This run uses the ASAP7 PDK with modified .lib files. The gates' delay, capacitance and power values were changed, so the results differ from those of the original ASAP7. The other PDK files (.lef, .gds, wire RC) are unchanged.

===== src/rtl/psum_pkg.sv =====
// +----------------------------------------------------------------------------+
// | Module   : psum_pkg                                                         |
// | Purpose  : Shared types and constants for the partial-sum accumulator.      |
// | Revision : 1.0                                                              |
// +----------------------------------------------------------------------------+
`default_nettype none

package psum_pkg;

    localparam int ACC_W_DEF = 24;
    localparam int CNT_W_DEF = 8;

    typedef struct packed {
        logic signed [ACC_W_DEF-1:0] data;
        logic        [CNT_W_DEF-1:0] terms;
        logic                        sat;
    } psum_res_t;

    typedef enum logic [0:0] {
        ST_IDLE  = 1'b0,
        ST_ACCUM = 1'b1
    } acc_state_t;

    typedef enum logic [1:0] {
        FIFO_EMPTY = 2'd0,
        FIFO_ONE   = 2'd1,
        FIFO_TWO   = 2'd2
    } fifo_state_t;

    // Two's-complement limits of a w-bit signed value, returned in 32 bits.
    function automatic logic [31:0] SAT_MAX(input int w);
        return (32'd1 << (w - 1)) - 32'd1;
    endfunction

    function automatic logic [31:0] SAT_MIN(input int w);
        return ~SAT_MAX(w);
    endfunction

endpackage

`default_nettype wire


===== src/rtl/psum_fifo2.sv =====
// +----------------------------------------------------------------------------+
// | Module   : psum_fifo2                                                       |
// | Purpose  : Two-entry valid/ready result buffer; pushes into a full buffer   |
// |            without a simultaneous pop are discarded.                        |
// | Revision : 1.0                                                              |
// +----------------------------------------------------------------------------+
`default_nettype none

module psum_fifo2
    import psum_pkg::*;
#(
    parameter type T = psum_res_t
)(
    input  logic clk,
    input  logic rstn,
    input  logic i_push,
    input  T     i_data,
    output logic o_full,
    output logic o_valid,
    input  logic i_ready,
    output T     o_data
);

    fifo_state_t r_state;
    T            r_head;
    T            r_tail;
    logic        w_pop;

    assign w_pop   = (r_state != FIFO_EMPTY) && i_ready;
    assign o_full  = (r_state == FIFO_TWO);
    assign o_valid = (r_state != FIFO_EMPTY);
    assign o_data  = r_head;

    // Head is always the oldest entry; a pop shifts the tail forward.
    always_ff @(posedge clk or negedge rstn) begin
        if (!rstn) begin
            r_state <= FIFO_EMPTY;
            r_head  <= '0;
            r_tail  <= '0;
        end else begin
            case (r_state)
                FIFO_EMPTY: begin
                    if (i_push) begin
                        r_head  <= i_data;
                        r_state <= FIFO_ONE;
                    end
                end
                FIFO_ONE: begin
                    if (w_pop && i_push) begin
                        r_head <= i_data;
                    end else if (w_pop) begin
                        r_state <= FIFO_EMPTY;
                    end else if (i_push) begin
                        r_tail  <= i_data;
                        r_state <= FIFO_TWO;
                    end
                end
                FIFO_TWO: begin
                    if (w_pop) begin
                        r_head <= r_tail;
                        if (i_push) begin
                            r_tail <= i_data;
                        end else begin
                            r_state <= FIFO_ONE;
                        end
                    end
                end
                default: r_state <= FIFO_EMPTY;
            endcase
        end
    end

endmodule

`default_nettype wire


===== src/rtl/psum_accumulator.sv =====
// +----------------------------------------------------------------------------+
// | Module   : psum_accumulator                                                 |
// | Purpose  : Saturating partial-sum accumulator for MAC products with a       |
// |            two-entry output buffer. Define PSUM_RELU_EN to clamp negative   |
// |            results to zero at push time.                                    |
// | Revision : 1.0                                                              |
// +----------------------------------------------------------------------------+
`default_nettype none

module psum_accumulator
    import psum_pkg::*;
#(
    parameter int ACC_W = ACC_W_DEF,
    parameter int CNT_W = CNT_W_DEF
)(
    input  logic                    clk,
    input  logic                    rstn,
    input  logic                    prod_valid,
    input  logic signed [15:0]      prod,
    input  logic                    prod_last,
    input  logic                    acc_clr,
    output logic                    psum_valid,
    input  logic                    psum_ready,
    output logic signed [ACC_W-1:0] psum_data,
    output logic [CNT_W-1:0]        psum_terms,
    output logic                    psum_sat,
    output logic                    ovf_err,
    input  logic                    err_clr
);

    typedef struct packed {
        logic signed [ACC_W-1:0] data;
        logic        [CNT_W-1:0] terms;
        logic                    sat;
    } res_t;

    localparam logic [31:0]             c_MAX32   = SAT_MAX(ACC_W);
    localparam logic [31:0]             c_MIN32   = SAT_MIN(ACC_W);
    localparam logic signed [ACC_W-1:0] c_SAT_MAX = c_MAX32[ACC_W-1:0];
    localparam logic signed [ACC_W-1:0] c_SAT_MIN = c_MIN32[ACC_W-1:0];
    localparam logic [CNT_W-1:0]        c_ONE     = {{(CNT_W-1){1'b0}}, 1'b1};

    acc_state_t              r_state;
    logic signed [ACC_W-1:0] r_acc;
    logic [CNT_W-1:0]        r_terms;
    logic                    r_sat;
    logic                    r_ovf_err;

    logic                    w_fresh;
    logic signed [ACC_W-1:0] w_base;
    logic [CNT_W-1:0]        w_base_terms;
    logic                    w_base_sat;
    logic [ACC_W:0]          w_wide;
    logic                    w_ovf;
    logic signed [ACC_W-1:0] w_sum;
    logic [CNT_W-1:0]        w_terms;
    logic                    w_sat;
    logic                    w_push;
    logic                    w_full;
    logic                    w_drop;
    res_t                    w_push_res;
    res_t                    w_head;

    // A fresh sum starts from zero when idle or when the old sum is discarded.
    assign w_fresh = (r_state == ST_IDLE) || acc_clr;

    always_comb begin
        w_base       = w_fresh ? '0 : r_acc;
        w_base_terms = w_fresh ? '0 : r_terms;
        w_base_sat   = w_fresh ? 1'b0 : r_sat;
        w_wide       = {w_base[ACC_W-1], w_base} + {{(ACC_W-15){prod[15]}}, prod};
        w_ovf        = w_wide[ACC_W] ^ w_wide[ACC_W-1];
        if (!w_ovf) begin
            w_sum = w_wide[ACC_W-1:0];
        end else if (w_wide[ACC_W]) begin
            w_sum = c_SAT_MIN;
        end else begin
            w_sum = c_SAT_MAX;
        end
        w_sat   = w_base_sat || w_ovf;
        w_terms = (&w_base_terms) ? w_base_terms : (w_base_terms + c_ONE);
    end

    always_comb begin
        w_push_res.terms = w_terms;
        w_push_res.sat   = w_sat;
`ifdef PSUM_RELU_EN
        w_push_res.data  = w_sum[ACC_W-1] ? '0 : w_sum;
`else
        w_push_res.data  = w_sum;
`endif
    end

    assign w_push = prod_valid && prod_last;
    assign w_drop = w_push && w_full && !(psum_valid && psum_ready);

    always_ff @(posedge clk or negedge rstn) begin
        if (!rstn) begin
            r_state <= ST_IDLE;
            r_acc   <= '0;
            r_terms <= '0;
            r_sat   <= 1'b0;
        end else if (prod_valid && !prod_last) begin
            r_state <= ST_ACCUM;
            r_acc   <= w_sum;
            r_terms <= w_terms;
            r_sat   <= w_sat;
        end else if (prod_valid || acc_clr) begin
            r_state <= ST_IDLE;
            r_acc   <= '0;
            r_terms <= '0;
            r_sat   <= 1'b0;
        end
    end

    // A drop in the same cycle as err_clr wins so no overflow goes unreported.
    always_ff @(posedge clk or negedge rstn) begin
        if (!rstn) begin
            r_ovf_err <= 1'b0;
        end else if (w_drop) begin
            r_ovf_err <= 1'b1;
        end else if (err_clr) begin
            r_ovf_err <= 1'b0;
        end
    end

    psum_fifo2 #(
        .T       (res_t)
    ) u_fifo (
        .clk     (clk),
        .rstn    (rstn),
        .i_push  (w_push),
        .i_data  (w_push_res),
        .o_full  (w_full),
        .o_valid (psum_valid),
        .i_ready (psum_ready),
        .o_data  (w_head)
    );

    assign psum_data  = w_head.data;
    assign psum_terms = w_head.terms;
    assign psum_sat   = w_head.sat;
    assign ovf_err    = r_ovf_err;

endmodule

`default_nettype wire


===== config.mk =====
export PLATFORM = asap7
export DESIGN_NAME = psum_accumulator
export DESIGN_NICKNAME = d
export VERILOG_FILES = /design/src/rtl/psum_pkg.sv /design/src/rtl/psum_fifo2.sv /design/src/rtl/psum_accumulator.sv
export SDC_FILE = /design/constraint.sdc
export NUM_CORES = 1
export LEC_CHECK = 0
export BUFFER_PORTS_ARGS = -buffer_cell BUFx2_ASAP7_75t_R
export CAP_MARGIN = 20
export CELL_PAD_IN_SITES_DETAIL_PLACEMENT = 1
export CELL_PAD_IN_SITES_GLOBAL_PLACEMENT = 1
export CORE_ASPECT_RATIO = 1.1
export CORE_MARGIN = 2.5
export CORE_UTILIZATION = 40
export CORNER = TC
export CTS_CLUSTER_SIZE = 8
export DETAILED_ROUTE_END_ITERATION = 6
export PLACE_DENSITY_LB_ADDON = 0.3
export SYNTH_ARGS = -nofsm -noshare
export SYNTH_HDL_FRONTEND = slang
export SYNTH_SLANG_ARGS = --single-unit
export TC_NLDM_LIB_FILES = /design/modified/asap7sc7p5t_AO_RVT_TT_nldm_211120.lib /design/modified/asap7sc7p5t_INVBUF_RVT_TT_nldm_220122.lib /design/modified/asap7sc7p5t_OA_RVT_TT_nldm_211120.lib /design/modified/asap7sc7p5t_SIMPLE_RVT_TT_nldm_211120.lib /design/modified/asap7sc7p5t_SEQ_RVT_TT_nldm_220123.lib

===== constraint.sdc =====
# times in ps, capacitances in fF
create_clock -name clk -period 1775 [get_ports clk]
set_clock_uncertainty 5 [all_clocks]
set_input_delay 355 -clock clk [delete_from_list [all_inputs] [get_ports clk]]
set_output_delay 355 -clock clk [all_outputs]
set_load 2 [all_outputs]

===== asap7_excerpts/config.mk =====
# Some lines of asap7/config.mk
# A value set with ?= is a default, which the design's own settings replace.
export DONT_USE_CELLS          = *x1p*_ASAP7* *xp*_ASAP7*
export DONT_USE_CELLS          += SDF* ICG*
export IO_PLACER_H             ?= M4
export IO_PLACER_V             ?= M5
export PLACE_DENSITY ?= 0.60
export MIN_ROUTING_LAYER       ?= M2
export MIN_CLK_ROUTING_LAYER   ?= M4
export MAX_ROUTING_LAYER       ?= M7

===== asap7_excerpts/tech.lef =====
# Some lines of asap7/lef/asap7_tech_1x_201209.lef
LAYER M2
  TYPE ROUTING ;
  DIRECTION HORIZONTAL ;
  WIDTH 0.018 ;
  PITCH 0.045 0.036 ;
END M2
LAYER M3
  TYPE ROUTING ;
  DIRECTION VERTICAL ;
  PITCH 0.036 ;
  WIDTH 0.018 ;
END M3
LAYER M4
  TYPE ROUTING ;
  DIRECTION HORIZONTAL ;
  PITCH 0.048 ;
  WIDTH 0.024 ;
END M4
LAYER M5
  TYPE ROUTING ;
  DIRECTION VERTICAL ;
  PITCH 0.048 ;
  WIDTH 0.024 ;
END M5
LAYER M6
  TYPE ROUTING ;
  DIRECTION HORIZONTAL ;
  PITCH 0.064 ;
  WIDTH 0.032 ;
END M6
LAYER M7
  TYPE ROUTING ;
  DIRECTION VERTICAL ;
  PITCH 0.064 ;
  WIDTH 0.032 ;
  TYPE ROUTING ;
  DIRECTION VERTICAL ;
END M7
# Some lines of asap7/lef/asap7sc7p5t_28_R_1x_220121a.lef
SITE asap7sc7p5t
  CLASS CORE ;
  SIZE 0.054 BY 0.270 ;
END asap7sc7p5t

===== asap7_excerpts/setRC.tcl =====
# Some lines of asap7/setRC.tcl
# Resistance in kohm and capacitance in fF, per um of wire. Final timing uses extracted values instead.
set_layer_rc -layer M2 -resistance 4.62311E-02 -capacitance 1.84542E-01
set_layer_rc -layer M3 -resistance 3.63251E-02 -capacitance 1.53955E-01
set_layer_rc -layer M4 -resistance 2.03083E-02 -capacitance 1.89434E-01
set_layer_rc -layer M5 -resistance 1.93005E-02 -capacitance 1.71593E-01
set_layer_rc -layer M6 -resistance 1.18619E-02 -capacitance 1.76146E-01
set_layer_rc -layer M7 -resistance 1.25311E-02 -capacitance 1.47030E-01
set_wire_rc -signal -resistance 3.23151E-02 -capacitance 1.73323E-01
set_wire_rc -clock -resistance 5.13971E-02 -capacitance 1.44549E-01

===== asap7_excerpts/modified/cells.lib =====
/* modified .lib: these are not the original PDK's values */
/* Excerpt of the modified library that the flow read. Cells: for some kinds of gate, the type with
   the most total area after synthesis (run 1). Some cells of the worst setup path after synthesis
   (run 1) are included. Some of that path's arcs have their delay table, with only the index points
   near the path's slews and loads. Where several tables fit an arc's edges, the slowest sets its
   delay; tables that set no delay on this path are left out. The other tables are samples, cut to
   their first index points. Units and nominal conditions, the same in each file, are given once.
   Everything else is left out. */
/* /design/modified/asap7sc7p5t_AO_RVT_TT_nldm_211120.lib (modified) */
library (asap7sc7p5t_AO_RVT_TT_nldm_211120) {
  delay_model : table_lookup;
  capacitive_load_unit (1,ff);
  leakage_power_unit : "1pW";
  time_unit : "1ps";
  voltage_unit : "1V";
  input_threshold_pct_fall : 50;
  input_threshold_pct_rise : 50;
  nom_voltage : 0.7;
  output_threshold_pct_fall : 50;
  output_threshold_pct_rise : 50;
  slew_lower_threshold_pct_fall : 10;
  slew_lower_threshold_pct_rise : 10;
  slew_upper_threshold_pct_fall : 90;
  slew_upper_threshold_pct_rise : 90;
  lu_table_template (delay_template_7x7_x1) {
    variable_1 : input_net_transition;
    variable_2 : total_output_net_capacitance;
  }
  power_lut_template (power_template_7x7_x1) {
    variable_1 : input_transition_time;
    variable_2 : total_output_net_capacitance;
  }
  cell (AO21x1_ASAP7_75t_R) {
    area : 0.08748;
    leakage_power () {
      value : 100.706;
    }
    pin (Y) {
      direction : output;
      function : "(A1 * A2) + (B)";
      internal_power () {
        related_pin : "B";
        when : "(!A1 * !A2)";
        rise_power (power_template_7x7_x1) {
          index_1 ("5, 10");
          index_2 ("0.72, 1.44, 2.88");
          values ( \
            "0.0596325, 0.0620243, 0.0639825", \
            "0.0571781, 0.0594348, 0.061465" \
          );
        }
      }
    }
    pin (A1) {
      direction : input;
      capacitance : 0.644989;
    }
    pin (A2) {
      direction : input;
      capacitance : 0.661223;
    }
    pin (B) {
      direction : input;
      capacitance : 0.662055;
    }
  }
  cell (AO22x1_ASAP7_75t_R) {
    area : 0.13122;
    pin (Y) {
      direction : output;
      function : "(A1 * A2) + (B1 * B2)";
      timing () {
        related_pin : "A2";
        timing_sense : positive_unate;
        timing_type : combinational;
        when : "(A1 * !B1 * B2)";
        cell_fall (delay_template_7x7_x1) {
          index_1 ("5, 10");
          index_2 ("0.72, 1.44, 2.88");
          values ( \
            "19.4595, 22.0573, 26.4506", \
            "20.4877, 23.0919, 27.4861" \
          );
        }
      }
    }
    pin (A1) {
      direction : input;
      capacitance : 0.433012;
    }
    pin (A2) {
      direction : input;
      capacitance : 0.473948;
    }
    pin (B1) {
      direction : input;
      capacitance : 0.460441;
    }
    pin (B2) {
      direction : input;
      capacitance : 0.491193;
    }
  }
}
/* /design/modified/asap7sc7p5t_INVBUF_RVT_TT_nldm_220122.lib (modified) */
library (asap7sc7p5t_INVBUF_RVT_TT_nldm_211120) {
  lu_table_template (delay_template_7x7_x1) {
    variable_1 : input_net_transition;
    variable_2 : total_output_net_capacitance;
  }
  cell (BUFx2_ASAP7_75t_R) {
    area : 0.0729;
    leakage_power () {
      value : 238.745;
    }
    pin (Y) {
      direction : output;
      function : "A";
      timing () {
        related_pin : "A";
        timing_sense : positive_unate;
        timing_type : combinational;
        cell_fall (delay_template_7x7_x1) {
          index_1 ("5, 10, 20, 40, 80");
          index_2 ("2.88, 5.76, 11.52");
          values ( \
            "19.3659, 24.1025, 32.8128", \
            "20.9022, 25.6393, 34.3501", \
            "24.1372, 28.814, 37.6166", \
            "30.0794, 34.8351, 43.5811", \
            "38.2902, 43.2907, 52.1311" \
          );
        }
      }
    }
    pin (A) {
      direction : input;
      capacitance : 0.448794;
    }
  }
  cell (INVx1_ASAP7_75t_R) {
    area : 0.04374;
    leakage_power () {
      value : 49.624;
    }
    pin (Y) {
      direction : output;
      function : "!A";
      timing () {
        related_pin : "A";
        timing_sense : negative_unate;
        timing_type : combinational;
        cell_fall (delay_template_7x7_x1) {
          index_1 ("20, 40");
          index_2 ("2.88, 5.76, 11.52");
          values ( \
            "17.2976, 26.0352, 43.6151", \
            "23.1082, 32.9461, 50.4357" \
          );
        }
      }
    }
    pin (A) {
      direction : input;
      capacitance : 0.787309;
    }
  }
}
/* /design/modified/asap7sc7p5t_OA_RVT_TT_nldm_211120.lib (modified) */
library (asap7sc7p5t_OA_RVT_TT_nldm_211120) {
  lu_table_template (delay_template_7x7_x1) {
    variable_1 : input_net_transition;
    variable_2 : total_output_net_capacitance;
  }
  cell (OA21x2_ASAP7_75t_R) {
    area : 0.10206;
    leakage_power () {
      value : 161.818;
    }
    pin (Y) {
      direction : output;
      function : "(A1 * B) + (A2 * B)";
    }
    pin (A1) {
      direction : input;
      capacitance : 0.521403;
    }
    pin (A2) {
      direction : input;
      capacitance : 0.549798;
    }
    pin (B) {
      direction : input;
      capacitance : 0.538295;
    }
  }
  cell (OAI22x1_ASAP7_75t_R) {
    area : 0.1458;
    pin (Y) {
      direction : output;
      function : "(!A1 * !A2) + (!B1 * !B2)";
      timing () {
        related_pin : "B2";
        timing_sense : negative_unate;
        timing_type : combinational;
        when : "(A1 * A2 * !B1)";
        cell_rise (delay_template_7x7_x1) {
          index_1 ("10, 20");
          index_2 ("0.72, 1.44");
          values ( \
            "10.9055, 13.2121", \
            "13.5282, 15.8518" \
          );
        }
      }
    }
    pin (A1) {
      direction : input;
      capacitance : 1.00605;
    }
    pin (A2) {
      direction : input;
      capacitance : 1.13571;
    }
    pin (B1) {
      direction : input;
      capacitance : 0.920023;
    }
    pin (B2) {
      direction : input;
      capacitance : 1.05448;
    }
  }
}
/* /design/modified/asap7sc7p5t_SIMPLE_RVT_TT_nldm_211120.lib (modified) */
library (asap7sc7p5t_SIMPLE_RVT_TT_nldm_211120) {
  lu_table_template (delay_template_7x7_x1) {
    variable_1 : input_net_transition;
    variable_2 : total_output_net_capacitance;
  }
  power_lut_template (power_template_7x7_x1) {
    variable_1 : input_transition_time;
    variable_2 : total_output_net_capacitance;
  }
  cell (AND2x2_ASAP7_75t_R) {
    area : 0.08748;
    leakage_power () {
      value : 146.79;
    }
    pin (Y) {
      direction : output;
      function : "(A * B)";
      timing () {
        related_pin : "A";
        timing_sense : positive_unate;
        timing_type : combinational;
        cell_fall (delay_template_7x7_x1) {
          index_1 ("5, 10");
          index_2 ("2.88, 5.76");
          values ( \
            "24.2801, 29.864", \
            "26.2014, 31.705" \
          );
        }
      }
    }
    pin (A) {
      direction : input;
      capacitance : 0.463993;
    }
    pin (B) {
      direction : input;
      capacitance : 0.505269;
    }
  }
  cell (FAx1_ASAP7_75t_R) {
    area : 0.20412;
    pin (CON) {
      direction : output;
      function : "(!A * !B) + (!A * !CI) + (!B * !CI)";
    }
    pin (SN) {
      direction : output;
      function : "(A * B * !CI) + (A * !B * CI) + (!A * B * CI) + (!A * !B * !CI)";
      timing () {
        related_pin : "CI";
        timing_sense : non_unate;
        timing_type : combinational;
        cell_fall (delay_template_7x7_x1) {
          index_1 ("10, 20, 40");
          index_2 ("0.72, 1.44, 2.88");
          values ( \
            "38.0219, 51.8179, 79.0035", \
            "40.9192, 54.6979, 82.2491", \
            "47.3049, 60.9557, 88.4718" \
          );
        }
      }
    }
    pin (A) {
      direction : input;
      capacitance : 1.71734;
    }
    pin (B) {
      direction : input;
      capacitance : 1.87691;
    }
    pin (CI) {
      direction : input;
      capacitance : 1.40479;
    }
  }
  cell (MAJx2_ASAP7_75t_R) {
    area : 0.13122;
    leakage_power () {
      value : 202.54;
    }
    pin (Y) {
      direction : output;
      function : "(A * B) + (A * C) + (B * C)";
    }
    pin (A) {
      direction : input;
      capacitance : 0.561761;
    }
    pin (B) {
      direction : input;
      capacitance : 1.06005;
    }
    pin (C) {
      direction : input;
      capacitance : 0.901469;
    }
  }
  cell (NAND2x1_ASAP7_75t_R) {
    area : 0.08748;
    leakage_power () {
      value : 129.554;
    }
    pin (Y) {
      direction : output;
      function : "(!A) + (!B)";
      timing () {
        related_pin : "A";
        timing_sense : negative_unate;
        timing_type : combinational;
        cell_rise (delay_template_7x7_x1) {
          index_1 ("20, 40, 80");
          index_2 ("0.72, 1.44, 2.88");
          values ( \
            "8.9779, 10.6901, 14.0152", \
            "12.159, 14.4326, 18.3228", \
            "16.639, 19.8631, 25.0527" \
          );
        }
      }
      internal_power () {
        related_pin : "B";
        rise_power (power_template_7x7_x1) {
          index_1 ("5, 10");
          index_2 ("0.72, 1.44, 2.88");
          values ( \
            "0.153177, 0.15927, 0.164205", \
            "0.147151, 0.151925, 0.157447" \
          );
        }
      }
    }
    pin (A) {
      direction : input;
      capacitance : 1.24763;
    }
    pin (B) {
      direction : input;
      capacitance : 1.24782;
    }
  }
  cell (NOR2x1_ASAP7_75t_R) {
    area : 0.08748;
    leakage_power () {
      value : 100.117;
    }
    pin (Y) {
      direction : output;
      function : "(!A * !B)";
      timing () {
        related_pin : "A";
        timing_sense : negative_unate;
        timing_type : combinational;
        cell_rise (delay_template_7x7_x1) {
          index_1 ("5, 10");
          index_2 ("0.72, 1.44");
          values ( \
            "9.49606, 12.3667", \
            "11.0345, 13.9278" \
          );
        }
      }
    }
    pin (A) {
      direction : input;
      capacitance : 0.841142;
    }
    pin (B) {
      direction : input;
      capacitance : 0.854431;
    }
  }
  cell (OR2x2_ASAP7_75t_R) {
    area : 0.08748;
    pin (Y) {
      direction : output;
      function : "(A) + (B)";
      timing () {
        related_pin : "B";
        timing_sense : positive_unate;
        timing_type : combinational;
        cell_fall (delay_template_7x7_x1) {
          index_1 ("20, 40");
          index_2 ("1.44, 2.88");
          values ( \
            "28.4146, 31.9759", \
            "34.5967, 38.2116" \
          );
        }
      }
    }
    pin (A) {
      direction : input;
      capacitance : 0.643531;
    }
    pin (B) {
      direction : input;
      capacitance : 0.66137;
    }
  }
  cell (OR3x1_ASAP7_75t_R) {
    area : 0.08748;
    leakage_power () {
      value : 145.216;
    }
    pin (Y) {
      direction : output;
      function : "(A) + (B) + (C)";
    }
    pin (A) {
      direction : input;
      capacitance : 0.751216;
    }
    pin (B) {
      direction : input;
      capacitance : 0.702389;
    }
    pin (C) {
      direction : input;
      capacitance : 0.702752;
    }
  }
  cell (TIEHIx1_ASAP7_75t_R) {
    area : 0.04374;
    leakage_power () {
      value : 0.938211;
    }
    pin (H) {
      direction : output;
      function : "1";
    }
  }
  cell (XNOR2x2_ASAP7_75t_R) {
    area : 0.16038;
    leakage_power () {
      value : 250.729;
    }
    pin (Y) {
      direction : output;
      function : "(A * B) + (!A * !B)";
      timing () {
        related_pin : "A";
        timing_sense : positive_unate;
        timing_type : combinational;
        when : "B";
        cell_rise (delay_template_7x7_x1) {
          index_1 ("5, 10");
          index_2 ("1.44, 2.88, 5.76");
          values ( \
            "12.5127, 14.6244, 18.2508", \
            "13.1724, 15.2839, 18.911" \
          );
        }
      }
    }
    pin (A) {
      direction : input;
      capacitance : 1.19637;
    }
    pin (B) {
      direction : input;
      capacitance : 1.15663;
    }
  }
}
/* /design/modified/asap7sc7p5t_SEQ_RVT_TT_nldm_220123.lib (modified) */
library (asap7sc7p5t_SEQ_RVT_TT_nldm_220123) {
  lu_table_template (delay_template_7x7) {
    variable_1 : input_net_transition;
    variable_2 : total_output_net_capacitance;
  }
  power_lut_template (passive_power_template_7x1) {
    variable_1 : input_transition_time;
  }
  cell (DFFASRHQNx1_ASAP7_75t_R) {
    area : 0.37908;
    leakage_power () {
      value : 279.898;
    }
    pin (QN) {
      direction : output;
      function : "IQN";
      timing () {
        related_pin : "CLK";
        timing_sense : non_unate;
        timing_type : rising_edge;
        cell_rise (delay_template_7x7) {
          index_1 ("5, 10, 20");
          index_2 ("0.72, 1.44, 2.88");
          values ( \
            "53.8503, 59.2962, 68.2517", \
            "55.6612, 61.1054, 70.0669", \
            "59.1844, 64.6467, 73.5986" \
          );
        }
      }
    }
    pin (CLK) {
      direction : input;
      capacitance : 0.573995;
      internal_power () {
        when : "(!D * !RESETN * !SETN * !QN)";
        rise_power (passive_power_template_7x1) {
          index_1 ("5, 10, 20");
          values ( \
            "0.250993, 0.248262, 0.243674" \
          );
        }
      }
    }
    pin (D) {
      direction : input;
      capacitance : 0.696482;
    }
    pin (RESETN) {
      direction : input;
      capacitance : 0.91734;
    }
    pin (SETN) {
      direction : input;
      capacitance : 1.33852;
    }
    ff (IQN,IQNN) {
      clear : "!SETN";
      clocked_on : "CLK";
      next_state : "!D";
      preset : "!RESETN";
    }
  }
}

Results with the modified .lib:
==> After elaboration in Yosys (flattened, before gate mapping) <==
Cells that the tools add are included.
{ "word_totals": {"output_inout_bits": 35, "ff_bits": 103} }
{ "classes": {"n_eq_ne": 9, "muxes": 31, "addsub": 2, "reduce_logical": 21, "bitwise": 2} }
{ "ops": {"columns": ["op", "n"], "rows": [
  ["33-bit 2-to-1 mux", 7],
  ["24-bit 2-to-1 mux", 5],
  ["33-bit one-hot mux with 3 select lines", 1],
  ["33-bit one-hot mux with 2 select lines", 1],
  ["8-bit 2-to-1 mux", 4],
  ["24-bit by 16-bit adder with 25-bit output", 1],
  ["2-bit 2-to-1 mux", 6],
  ["8-bit by 1-bit adder with 8-bit output, second input constant", 1],
  ["4-bit AND reduction", 2],
  ["8-bit AND reduction", 1],
  ["2-bit nonzero test", 4],
  ["1-bit logical AND", 6],
  ["1-bit 2-to-1 mux", 6],
  ["2-bit by 1-bit inequality test with 1-bit output, second input constant", 3],
  ["2-bit inequality test, second input constant", 3],
  ["2-bit one-hot mux with 3 select lines", 1],
  ["5-bit AND reduction", 1],
  ["1-bit logical OR", 3],
  ["3-bit by 1-bit inequality test with 1-bit output, second input constant", 1],
  ["3-bit nonzero test", 1],
  ["2-bit by 1-bit equality test with 1-bit output, second input constant", 1],
  ["2-bit equality test, second input constant", 1],
  ["1-bit zero test", 2],
  ["2-bit zero test", 1],
  ["other kinds (2)", 2]
]} }

==> Longest topological paths before layout <==
Gate-level depths: netlist (run 1).
{ "depth": {"word_depth": 10, "depth_mapped": 21, "mapped_depth_nobuf": 15} }

==> Cells and area by module <==
From an unflattened synthesis (run 1), not the netlist that was laid out.
{ "hier_totals": {"hier_cells": 930, "hier_area_um2": 122.618} }
{ "by_module_without_submodules": {"columns": ["module", "area_per_inst_um2", "cells_each", "n_inst", "seq_area_each_um2"], "rows": [
  ["psum_accumulator", 65.333, 539, 1, 13.268],
  ["psum_fifo2", 57.285, 391, 1, 25.777]
]} }

==> Worst setup path before layout (run 1) <==
Ideal clock, no wire load.
{ "synth_timing": {"kind": "in2reg", "from": "in prod[8]", "to": "reg u_fifo.r_tail[30] (netlist bit)", "stages": 19, "setup_slack_ps": 952.3, "arrival_ps": 788.2, "n_path_buf": 4, "cell_sequence": "BUFx2 -> INVx1 -> OR2x2 -> AO222x2 -> AO211x2 -> AO21x1 -> AND2x2 -> AO21x1 -> AO22x1 -> OAI21x1 -> FAx1 -> BUFx2 -> OR2x2 -> BUFx2 -> BUFx2 -> NAND2x1 -> AOI211x1 -> AO21x1 -> OAI22x1"} }
{ "synth_between": {"elab_chain_cells": 7} }
{ "synth_rtl": {"columns": ["item", "line", "text"], "rows": [
  ["start: declaration", "psum_accumulator.sv:19", "input logic signed [15:0] prod,"],
  ["24-bit by 16-bit adder with 25-bit output *", "psum_accumulator.sv:71", "w_wide = {w_base[ACC_W-1], w_base} + {{(ACC_W-15){prod[15]}}, prod};"],
  ["24-bit 2-to-1 mux or 1-bit XOR (tied branches)", "psum_accumulator.sv:75, psum_accumulator.sv:72", null],
  ["24-bit 2-to-1 mux *", "psum_accumulator.sv:73", "if (!w_ovf) begin"],
  ["33-bit 2-to-1 mux *", "psum_fifo2.sv:53, psum_fifo2.sv:61", null],
  ["33-bit 2-to-1 mux", "psum_fifo2.sv:51", "end else if (w_pop) begin"],
  ["33-bit 2-to-1 mux", "psum_fifo2.sv:49", "if (w_pop && i_push) begin"],
  ["33-bit one-hot mux with 2 select lines *", "psum_fifo2.sv:41", "case (r_state)"],
  ["end signal: assignment", "psum_fifo2.sv:54", "r_tail <= i_data;"],
  ["end signal: assignment", "psum_fifo2.sv:62", "r_tail <= i_data;"],
  ["end: declaration", "psum_fifo2.sv:26", "T r_tail;"]
]} }
Every way passes the cells marked *; elsewhere a longest branch is shown, timed or not. The select of a mux whose other input is x is not followed.
A chain may end at the register's enable or synchronous reset.

==> Worst setup path in the final report (run 1) <==
{ "layout_timing": {"from": "in acc_clr", "to": "reg u_fifo.r_head (netlist bit u_fifo.o_data[29])"} }
{ "layout_between": {"elab_chain_cells": 7} }
{ "layout_rtl": {"columns": ["item", "line", "text"], "rows": [
  ["start: declaration", "psum_accumulator.sv:21", "input logic acc_clr,"],
  ["1-bit logical OR *", "psum_accumulator.sv:65", "assign w_fresh = (r_state == ST_IDLE) || acc_clr;"],
  ["24-bit 2-to-1 mux *", "psum_accumulator.sv:68", "w_base = w_fresh ? '0 : r_acc;"],
  ["24-bit by 16-bit adder with 25-bit output *", "psum_accumulator.sv:71", null],
  ["24-bit 2-to-1 mux or 1-bit XOR (tied branches)", "psum_accumulator.sv:75, psum_accumulator.sv:72", null],
  ["24-bit 2-to-1 mux *", "psum_accumulator.sv:73", null],
  ["33-bit 2-to-1 mux, on equally long branches", "psum_fifo2.sv:49, psum_fifo2.sv:43", null],
  ["33-bit one-hot mux with 3 select lines *", "psum_fifo2.sv:41", null],
  ["end signal: assignment", "psum_fifo2.sv:44", "r_head <= i_data;"],
  ["end signal: assignment", "psum_fifo2.sv:50", "r_head <= i_data;"],
  ["end signal: assignment", "psum_fifo2.sv:60", "r_head <= r_tail;"],
  ["end: declaration", "psum_fifo2.sv:25", "T r_head;"]
]} }
Marked as above.

==> The excerpt's cells in the synthesized netlist (run 1) <==
{ "synth_cell_usage": {"columns": ["cell_type", "n", "area_um2"], "rows": [
  ["DFFASRHQNx1", 103, 39.045],
  ["NAND2x1", 71, 6.211],
  ["AO21x1", 70, 6.124],
  ["BUFx2", 68, 4.957],
  ["XNOR2x2", 26, 4.170],
  ["OA21x2", 39, 3.980],
  ["OR3x1", 44, 3.849],
  ["INVx1", 83, 3.630],
  ["AND2x2", 38, 3.324],
  ["OAI22x1", 22, 3.208],
  ["NOR2x1", 25, 2.187],
  ["AO22x1", 10, 1.312],
  ["OR2x2", 13, 1.137],
  ["MAJx2", 5, 0.656],
  ["FAx1", 2, 0.408],
  ["TIEHIx1", 1, 0.044],
  ["other types (23)", 197, 25.121],
  ["all cells", 817, 109.365]
]} }

==> Worst setup path after synthesis (run 1), arc by arc <==
Ideal clock, no wire load.
{ "synth_path_start": {"kind": "in2reg", "input_arrival_ps": 355.0} }
{ "synth_arcs": {"columns": ["cell_type", "pins", "edges", "in_slew_ps", "load_cap_fF", "arc_delay_ps"], "rows": [
  ["BUFx2", "A -> Y", "rise -> rise", 0.0, 5.80, 22.3],
  ["INVx1", "A -> Y", "rise -> fall", 26.2, 3.85, 22.1],
  ["OR2x2", "B -> Y", "fall -> fall", 28.5, 2.40, 33.4],
  ["AO222x2", "B1 -> Y", "fall -> fall", 15.3, 2.11, 36.3],
  ["AO211x2", "A2 -> Y", "fall -> fall", 14.4, 0.66, 19.2],
  ["AO21x1", "A2 -> Y", "fall -> fall", 6.6, 0.97, 16.1],
  ["AND2x2", "A -> Y", "fall -> fall", 9.2, 3.35, 26.8],
  ["AO21x1", "A2 -> Y", "fall -> fall", 17.0, 0.47, 16.9],
  ["AO22x1", "A2 -> Y", "fall -> fall", 6.6, 1.18, 21.4],
  ["OAI21x1", "B -> Y", "fall -> rise", 11.5, 1.40, 7.7],
  ["FAx1", "CI -> SN", "rise -> fall", 16.6, 0.45, 34.7],
  ["BUFx2", "A -> Y", "fall -> fall", 26.0, 5.39, 30.0],
  ["OR2x2", "B -> Y", "fall -> fall", 20.4, 0.45, 26.1],
  ["BUFx2", "A -> Y", "fall -> fall", 8.4, 7.24, 27.4],
  ["BUFx2", "A -> Y", "fall -> fall", 25.6, 8.03, 34.0],
  ["NAND2x1", "A -> Y", "fall -> rise", 28.1, 1.01, 11.0],
  ["AOI211x1", "B -> Y", "rise -> fall", 11.4, 0.66, 8.1],
  ["AO21x1", "B -> Y", "fall -> fall", 17.8, 3.11, 26.2],
  ["OAI22x1", "B2 -> Y", "fall -> rise", 19.9, 0.70, 13.4]
]} }
{ "synth_capture": {"arrival_ps": 788.1, "t_required_ps": 1740.4, "setup_slack_ps": 952.3} }

Results with the modified .lib:
==> results.json, run 1 <==
{
  "status": "complete, no violations",
  "netlist_area_um2": 109,
  "synth_warnings": 1,
  "grt_pass1_vias": 7162,
  "yosys.area.top_type_share": 0.357,
  "fmax_ghz": 1.00,
  "tightest_slew_ps": 236,
  "die_x_um": 20.8,
  "hold_class": "flop to flop",
  "clock_sinks": 103,
  "cts_resized": 0,
  "crit_fanout": 31,
  "power_mw": 0.213,
  "dr_total_vias": 7929,
  "routed_wl_um": 2620,
  "cts-root-buf": "BUFx4",
  "power.leakage_nw": 83.6,
  "synthTopCellsByArea": "DFFASRHQNx1 36%, NAND2x1 5.7%, AO21x1 5.6%",
  "drt_first_pass_iters": 4,
  "hold_viol_final": 0,
  "port_buffers": 57,
  "rows": 63,
  "yosysMostFrequentCell": "DFFASRHQNx1",
  "period_share": 0.561,
  "area_growth_pct": 8.12,
  "setup_viol": 0,
  "hpwl_um": 1960,
  "placed_cell_area_um2": 116,
  "gp_congestion": 0.571,
  "synthFlopType": "DFFASRHQNx1",
  "wl_per_cell_um": 2.49,
  "drc_errors": 0,
  "cts-buffers-inserted": 9,
  "async_reset_ff_frac": 1.00,
  "maxSlewHeadroom": 0.262,
  "start_kind": "input pin",
  "die_height_um": 22.3,
  "cap_viol_max_count": 0,
  "drt-initial-drc-count": 189,
  "core_area_um2": 267,
  "cts_tree": "built",
  "holdCritStartpoint": "ovf_err$_DFFE_PN0P_",
  "ys_seq_area_frac": 0.357,
  "grtUsageTotal": 0.0667,
  "avgSynthCellArea_um2": 0.134,
  "clkSlewWorstSetupHoldPaths_ps": 32,
  "final_area_um2": 118,
  "postCtsSetupRepairBufs": 0,
  "ios": 58,
  "initial_utilization": 0.409,
  "drive_above_1_share": 0.272,
  "power.density_nw_per_um2": 1800,
  "n_antenna_cell": 0,
  "fin_setup_tns_ps": 0,
  "critical_path_class": "input pin to flop",
  "dieArea_um2": 464,
  "worstReg2RegStart": "r_state$_DFFE_PN0P_",
  "cts.path.max_buffers": 2,
  "critPathArrivalTime_ps": 1032,
  "yosysTopAreaCell": "DFFASRHQNx1",
  "required_ps": 1812,
  "grt_pass1_wl_um": 4040,
  "htreeDepth": 3,
  "ctsHoldBuffers": 0,
  "finalMaxSlewViolations": 0,
  "cp-end-kind": "flop",
  "rsz0062_at_grt": "false",
  "syn_inst": 817,
  "nNetsFinal": 945,
  "peakVddDrop_uv": 607,
  "ys_top_cells_by_count": "103 x DFFASRHQNx1, 83 x INVx1, 71 x NAND2x1",
  "ant_nets": 0,
  "grt_overflow_total": 0,
  "grt_max_degree": 61,
  "viasPerCell": 7.55,
  "crit_start": "acc_clr",
  "finalCriticalPeriod_ps": 995,
  "synth_cell_types": 39,
  "ys_ff_latch": 103,
  "clock_latency_ps": 63
}
[area by class of cell]
class,instances,area (µm²)
fill,1757,149
inverter,83,3.63
multi-input combinational,558,61.0
clock inverter,5,0.671
tie,103,4.51
timing repair buffer,62,4.61
sequential,103,39.0
clock buffer,10,1.12
tap,126,3.67
[final timing paths]
| check | to | slack (ps) | cells past startpoint |
|---|---|---|---|
| min in group asynchronous | u_fifo.o_data[25]$_DFFE_PN0P_ | 304 | 1 |
| hold / removal | ovf_err$_DFFE_PN0P_ | 51 | 1 |
| setup / recovery | u_fifo.o_data[29]$_DFFE_PN0P_ | 780 | 15 |
| max in group asynchronous | u_fifo.r_state[1]$_DFFE_PN0P_ | 1293 | 2 |
| hold reg to reg | ovf_err$_DFFE_PN0P_ | 51 | 1 |
| setup reg to reg | u_fifo.o_data[29]$_DFFE_PN0P_ | 1024 | 15 |
[logic make-up after synthesis]
kind of cell               Yosys count  synth area share
xor gates and xnor gates            37            0.0543
and+or+nand+nor                    237             0.196
AOI/OAI and AO/OA                  277             0.298
buffers and inverters              155            0.0849
DFF                                103             0.357
other                                1          0.000400
adders and majority gates            7           0.00973
[state kept, by name, indices dropped and copies added (netlist names)]
name and count:
u_fifo.r_tail 33, u_fifo.r_state 2, r_acc 24, r_terms 8, ovf_err 1, u_fifo.o_data 33, r_sat 1, r_state 1
[metrics by stage]
stage               hold slack [ps]  std cells  utilization  worst slack, ps
detailed placement             50.6       1035        0.436              721
floorplan                      48.8        919            -              952
global route                   51.5       1050        0.442              769
global placement               52.1       1035        0.436              734
CTS                            50.1       1050        0.442              787
finish                         50.8       1050        0.442              780
[power by group]
| group | internal [mW] | switching [mW] | leakage, nW |
|---|---|---|---|
| Clock | 0.0135 | 0.0282 | 2.95 |
| Combinational | 0.0309 | 0.0484 | 63.8 |
| Sequential | 0.0775 | 0.0144 | 16.9 |
| Total | 0.122 | 0.0909 | 83.6 |
[per-layer routing]
metal / share of wire / wire [µm] / track usage
M7: 0 / 0 / 0
M6: 0 / 0 / 0
M5: 0.020 / 53 / 0.0139
M4: 0.070 / 183 / 0.0131
M3: 0.47 / 1220 / 0.128
M2: 0.44 / 1160 / 0.169
[worst max-delay path, cell delays in order]
cell and delay, ps:
BUFx2 54, OR2x2 103, AO221x1 37, OA21x2 19
OA22x2 20, OAI22x1 18, NAND2x1 23, AO21x1 16
AO22x1 20, OAI21x1 11, FAx1 152, NOR2x1 85
OR5x1 45, AND4x1 40, AO221x1 25
[layout by cell type (no fill, tap or decap), types with 9 or more instances in the layout]
cell type / n
AND2x2: 38
AND3x1: 23
AO21x1: 70
AO221x1: 10
AO22x1: 10
AO32x1: 16
AOI21x1: 36
BUFx2: 56
BUFx4: 9
DFFASRHQNx1: 103
INVx1: 83
NAND2x1: 71
NOR2x1: 25
OA211x2: 27
OA21x2: 39
OAI21x1: 19
OAI22x1: 22
OR2x2: 13
OR3x1: 44
OR4x1: 10
TIEHIx1: 103
XNOR2x2: 26
XOR2x2: 11
Note: power is estimated with default switching activity, not from simulation.
==> run 2, diff against run 1 <==
==> constraint.sdc (replaced) <==
# times in ps, capacitances in fF
create_clock -name clk -period 860 [get_ports clk]
set_clock_uncertainty 5 [all_clocks]
set_input_delay 172 -clock clk [delete_from_list [all_inputs] [get_ports clk]]
set_output_delay 172 -clock clk [all_outputs]
set_load 2 [all_outputs]
Results with the modified .lib:
==> results.json, run 2 (synthesis gave the netlist of run 1 again) <==
{
  "status": "complete, no violations",
  "power.leakage_nw": 84.0,
  "cts_resized": 0,
  "finalMaxSlewViolations": 0,
  "cpMostUsedCell": "AO221x1",
  "routed_wl_um": 2640,
  "grt_max_degree": 58,
  "nNetsFinal": 948,
  "path_buf_inv": 1,
  "crit_start": "acc_clr",
  "cp-end-kind": "flop",
  "gp_congestion": 0.571,
  "dr_total_vias": 8012,
  "cts-root-buf": "BUFx4",
  "initial_utilization": 0.409,
  "hold_viol_final": 0,
  "viasPerCell": 7.61,
  "peakVddDrop_uv": 1630,
  "slowest_delay_ps": 153,
  "grt_pass1_vias": 7272,
  "crit_fanout": 21,
  "clock_sinks": 103,
  "holdCritStartpoint": "r_sat$_DFFE_PN0P_",
  "die_x_um": 20.8,
  "rsz0062_at_grt": "false",
  "maxSlewHeadroom": 0.297,
  "drc_errors": 0,
  "mostFrequentLayoutCells": "103 x DFFASRHQNx1, 103 x TIEHIx1, 83 x INVx1",
  "dieArea_um2": 464,
  "whs_ps": 50.5,
  "setup_viol": 0,
  "finalCriticalPeriod_ps": 752,
  "critical_path_class": "input pin to flop",
  "htreeDepth": 3,
  "worstReg2RegStart": "r_state$_DFFE_PN0P_",
  "clock_latency_ps": 64,
  "fin_setup_tns_ps": 0,
  "wl_m2_um": 1110,
  "port_buffers": 57,
  "die_height_um": 22.3,
  "start_kind": "input pin",
  "tightest_slew_ps": 225,
  "wl_m3_um": 1210,
  "cts_tree": "built",
  "grtUsageTotal": 0.0675,
  "drive_above_1_share": 0.274,
  "cts-buffers-inserted": 9,
  "final_core_util": 0.444,
  "postCtsSetupRepairBufs": 0,
  "drt-initial-drc-count": 218,
  "rows": 63,
  "n_antenna_cell": 0,
  "drt_first_pass_iters": 4,
  "grt_overflow_total": 0,
  "hold_class": "flop to flop",
  "crit_chain": "BUFx2, OR2x2, AO221x1, OA21x2, OA22x2, OAI22x1, NAND2x1, AO21x1, AO22x1, OAI21x1, FAx1, NOR2x1, OR5x1, AND4x1, AO221x1",
  "cap_viol_max_count": 0,
  "ctsHoldBuffers": 0,
  "cp_slowest_cell": "FAx1",
  "area_growth_pct": 8.48,
  "clkSlewWorstSetupHoldPaths_ps": 31,
  "cts.path.max_buffers": 2,
  "fmax_ghz": 1.33,
  "dr_wl_m4_um": 249,
  "ios": 58,
  "hpwl_um": 1990,
  "grt_pass1_wl_um": 4080,
  "core_area_um2": 267,
  "required_ps": 897,
  "power.density_nw_per_um2": 3670,
  "critPathArrivalTime_ps": 789,
  "period_share": 0.874,
  "ant_nets": 0,
  "crit_family": "simple AND/OR/NAND/NOR gates",
  "wl_per_cell_um": 2.51
}
==> run 2: cell types whose count changed in the layout (fill, tap and decap cells not counted), sizes merged <==
cell	previous run	this run
BUF	72	74
CKINVDC	1	2
==> run 2: final timing paths <==
path / slack (ps) / end / cells past startpoint
setup / recovery: 108 / u_fifo.o_data[29]$_DFFE_PN0P_ / 15
hold / removal: 50 / r_sat$_DFFE_PN0P_ / 1
setup reg to reg: 147 / u_fifo.o_data[29]$_DFFE_PN0P_ / 15
hold reg to reg: 50 / r_sat$_DFFE_PN0P_ / 1
max in group asynchronous: 546 / u_fifo.o_data[22]$_DFFE_PN0P_ / 2
min in group asynchronous: 123 / u_fifo.o_data[27]$_DFFE_PN0P_ / 1
==> run 2: per-stage QoR <==
step / area [µm²] / setup WS (ps) / cells / total power, mW
6_report: 119 / 108 / 1053 / 0.435
5_1_grt: 119 / 91.2 / 1053 / 0.455
3_5_place_dp: 117 / 52.1 / 1038 / 0.359
2_1_floorplan: 114 / 220 / 919 / 0.321
4_1_cts: 119 / 117 / 1053 / 0.439
3_3_place_gp: 117 / 54.5 / 1038 / 0.357
==> run 2: final cells by class <==
type / instances / area [µm²]
clock buffers: 9 / 0.919
clock inverters: 6 / 0.948
fillers: 1726 / 149
inverters: 83 / 3.63
multi-input cells: 558 / 61.0
flip-flops and latches: 103 / 39.0
well taps: 126 / 3.67
tie cells: 103 / 4.51
repair buffers: 65 / 4.93
==> run 2: metal layers <==
layer  GRT usage  share of wire  vias up
M1             -              -     2938
M6             0              0        0
M7             0              0        -
M3         0.128           0.46      423
M5        0.0147          0.024        0
M2         0.169           0.42     4614
M4        0.0174          0.094       37
==> run 2: report_power, final <==
part           switching, mW  internal (mW)
registers             0.0296          0.160
clock network         0.0594         0.0229
logic                 0.0994         0.0641
total                  0.188          0.247
==> run 2: worst reg2reg max path, stage by stage, from the launching register on <==
cell	delay, ps
DFFASRHQNx1	63
BUFx3	40
OR2x2	94
AO221x1	33
OA21x2	19
OA22x2	20
OAI22x1	17
NAND2x1	20
AO21x1	16
AO22x1	20
OAI21x1	11
FAx1	153
NOR2x1	73
OR5x1	45
AND4x1	40
AO221x1	25
==> run 3, diff against run 2 <==
--- a/config.mk
+++ b/config.mk
@@ -9,7 +9,6 @@
 export CAP_MARGIN = 20
 export CELL_PAD_IN_SITES_DETAIL_PLACEMENT = 1
 export CELL_PAD_IN_SITES_GLOBAL_PLACEMENT = 1
-export CORE_ASPECT_RATIO = 1.1
 export CORE_MARGIN = 2.5
 export CORE_UTILIZATION = 40
 export CORNER = TC
Results with the modified .lib:
==> results.json, run 3 (synthesis gave the netlist of run 1 again) <==
{
  "r2r_cells": 15,
  "dieArea_um2": 464,
  "routed_wl_um": 2640,
  "r2r-end": "r_acc[20]$_DFFE_PN0P_",
  "finalMaxSlewViolations": 0,
  "n_antenna_cell": 0,
  "mostFrequentLayoutCells": "103 x DFFASRHQNx1, 103 x TIEHIx1, 83 x INVx1",
  "area_growth_pct": 8.36,
  "cap_viol_max_count": 0,
  "power.leakage_nw": 84.9,
  "ctsHoldBuffers": 0,
  "hold_viol_final": 0,
  "clock_sinks": 103,
  "wl_per_cell_um": 2.51,
  "cts_resized": 0,
  "ios": 58,
  "crit_fanout": 19,
  "critPathArrivalTime_ps": 786,
  "drive_above_1_share": 0.276,
  "cp_slowest_cell": "FAx1",
  "clock_latency_ps": 62,
  "critical_path_class": "input pin to flop",
  "fin_setup_tns_ps": 0,
  "nNetsFinal": 949,
  "crit_chain": "BUFx2, OR2x2, AO221x1, OA21x2, OA22x2, OAI22x1, NAND2x1, AO21x1, AO22x1, OAI21x1, FAx1, NOR2x1, OR5x1, AND4x1, AO32x1",
  "ff2ff_setup_slack_ps": 154,
  "grt_max_degree": 61,
  "ant_nets": 0,
  "grt_pass1_vias": 7071,
  "core_area_um2": 267,
  "drt_first_pass_iters": 4,
  "finalCriticalPeriod_ps": 749,
  "fmax_ghz": 1.33,
  "initial_utilization": 0.410,
  "hold_class": "flop to flop",
  "cts.path.max_buffers": 2,
  "hold_end": "r_sat$_DFFE_PN0P_",
  "setup_viol": 0,
  "gp_congestion": 0.577,
  "grtUsageTotal": 0.0683,
  "power_mw": 0.440,
  "grt_pass1_wl_um": 4070,
  "die_x_um": 21.5,
  "maxSlewHeadroom": 0.342,
  "period_share": 0.871,
  "viasPerCell": 7.63,
  "holdPathStages": 1,
  "hpwl_um": 1980,
  "power.density_nw_per_um2": 3710,
  "worstReg2RegStart": "r_state$_DFFE_PN0P_",
  "cts-root-buf": "BUFx4",
  "postCtsSetupRepairBufs": 0,
  "tightest_slew_ps": 211,
  "dr_total_vias": 8000,
  "pre_cts_ws_ps": 45.7,
  "htreeDepth": 3,
  "required_ps": 896,
  "peakVddDrop_uv": 1770,
  "rsz0062_at_grt": "false",
  "drt-initial-drc-count": 140,
  "slowest_delay_ps": 149,
  "status": "complete, no violations",
  "grt_overflow_total": 0,
  "cts_tree": "built",
  "rows": 60,
  "cts-buffers-inserted": 9,
  "start_kind": "input pin",
  "port_buffers": 57,
  "drc_errors": 0,
  "clkSlewWorstSetupHoldPaths_ps": 31,
  "worst_slack_ps": 111,
  "die_height_um": 21.5,
  "holdCritStartpoint": "r_sat$_DFFE_PN0P_",
  "cp-end-kind": "flop"
}
## run 3: cell type report
| cell class | instances | area (µm²) |
|---|---|---|
| Fill cell | 1754 | 148 |
| Multi-Input combinational cell | 558 | 61.0 |
| Sequential cell | 103 | 39.0 |
| Timing Repair Buffer | 66 | 5.02 |
| Tie cell | 103 | 4.51 |
| Inverter | 83 | 3.63 |
| Tap cell | 120 | 3.50 |
| Clock buffer | 11 | 1.24 |
| Clock inverter | 5 | 0.583 |
## run 3: layer usage
metal	track usage	wire, µm
M7	0	0
M5	0.0147	57
M3	0.126	1200
M2	0.174	1130
M4	0.0179	253
M6	0	0
## run 3: worst max path at each step
stage	from	to	slack (ps)	cells after the start
3_3_place_gp	acc_clr	u_fifo.o_data[29]$_DFFE_PN0P_	61	15
2_1_floorplan	prod[8]	u_fifo.r_tail[30]$_DFFE_PN0P_	220	19
6_report	acc_clr	r_acc[20]$_DFFE_PN0P_	111	15
4_1_cts	acc_clr	u_fifo.o_data[29]$_DFFE_PN0P_	113	15
3_5_place_dp	acc_clr	r_acc[20]$_DFFE_PN0P_	46	15
5_1_grt	acc_clr	r_acc[20]$_DFFE_PN0P_	102	15
## run 3: through the flow
stage	cell area (µm²)	util	cells	hold WS (ps)
2_1_floorplan	114	-	919	48.8
3_3_place_gp	117	0.437	1033	50.5
3_5_place_dp	117	0.437	1033	50.8
4_1_cts	119	0.444	1049	49.5
5_1_grt	119	0.444	1049	52.5
6_report	119	0.444	1049	49.7
## run 3: worst max-delay path, delay by kind of cell
kind / cells / cell delay, ps
buffers and inverters: 1 / 35
AND/OR/NAND/NOR: 5 / 261
AO/OA/AOI/OAI: 8 / 158
adder cells (fa/ha/maj): 1 / 149
## run 3: power by group
group,switching (mW),total (mW),internal (mW)
logic,0.0990,0.163,0.0642
clock network,0.0570,0.0870,0.0300
registers,0.0298,0.190,0.160
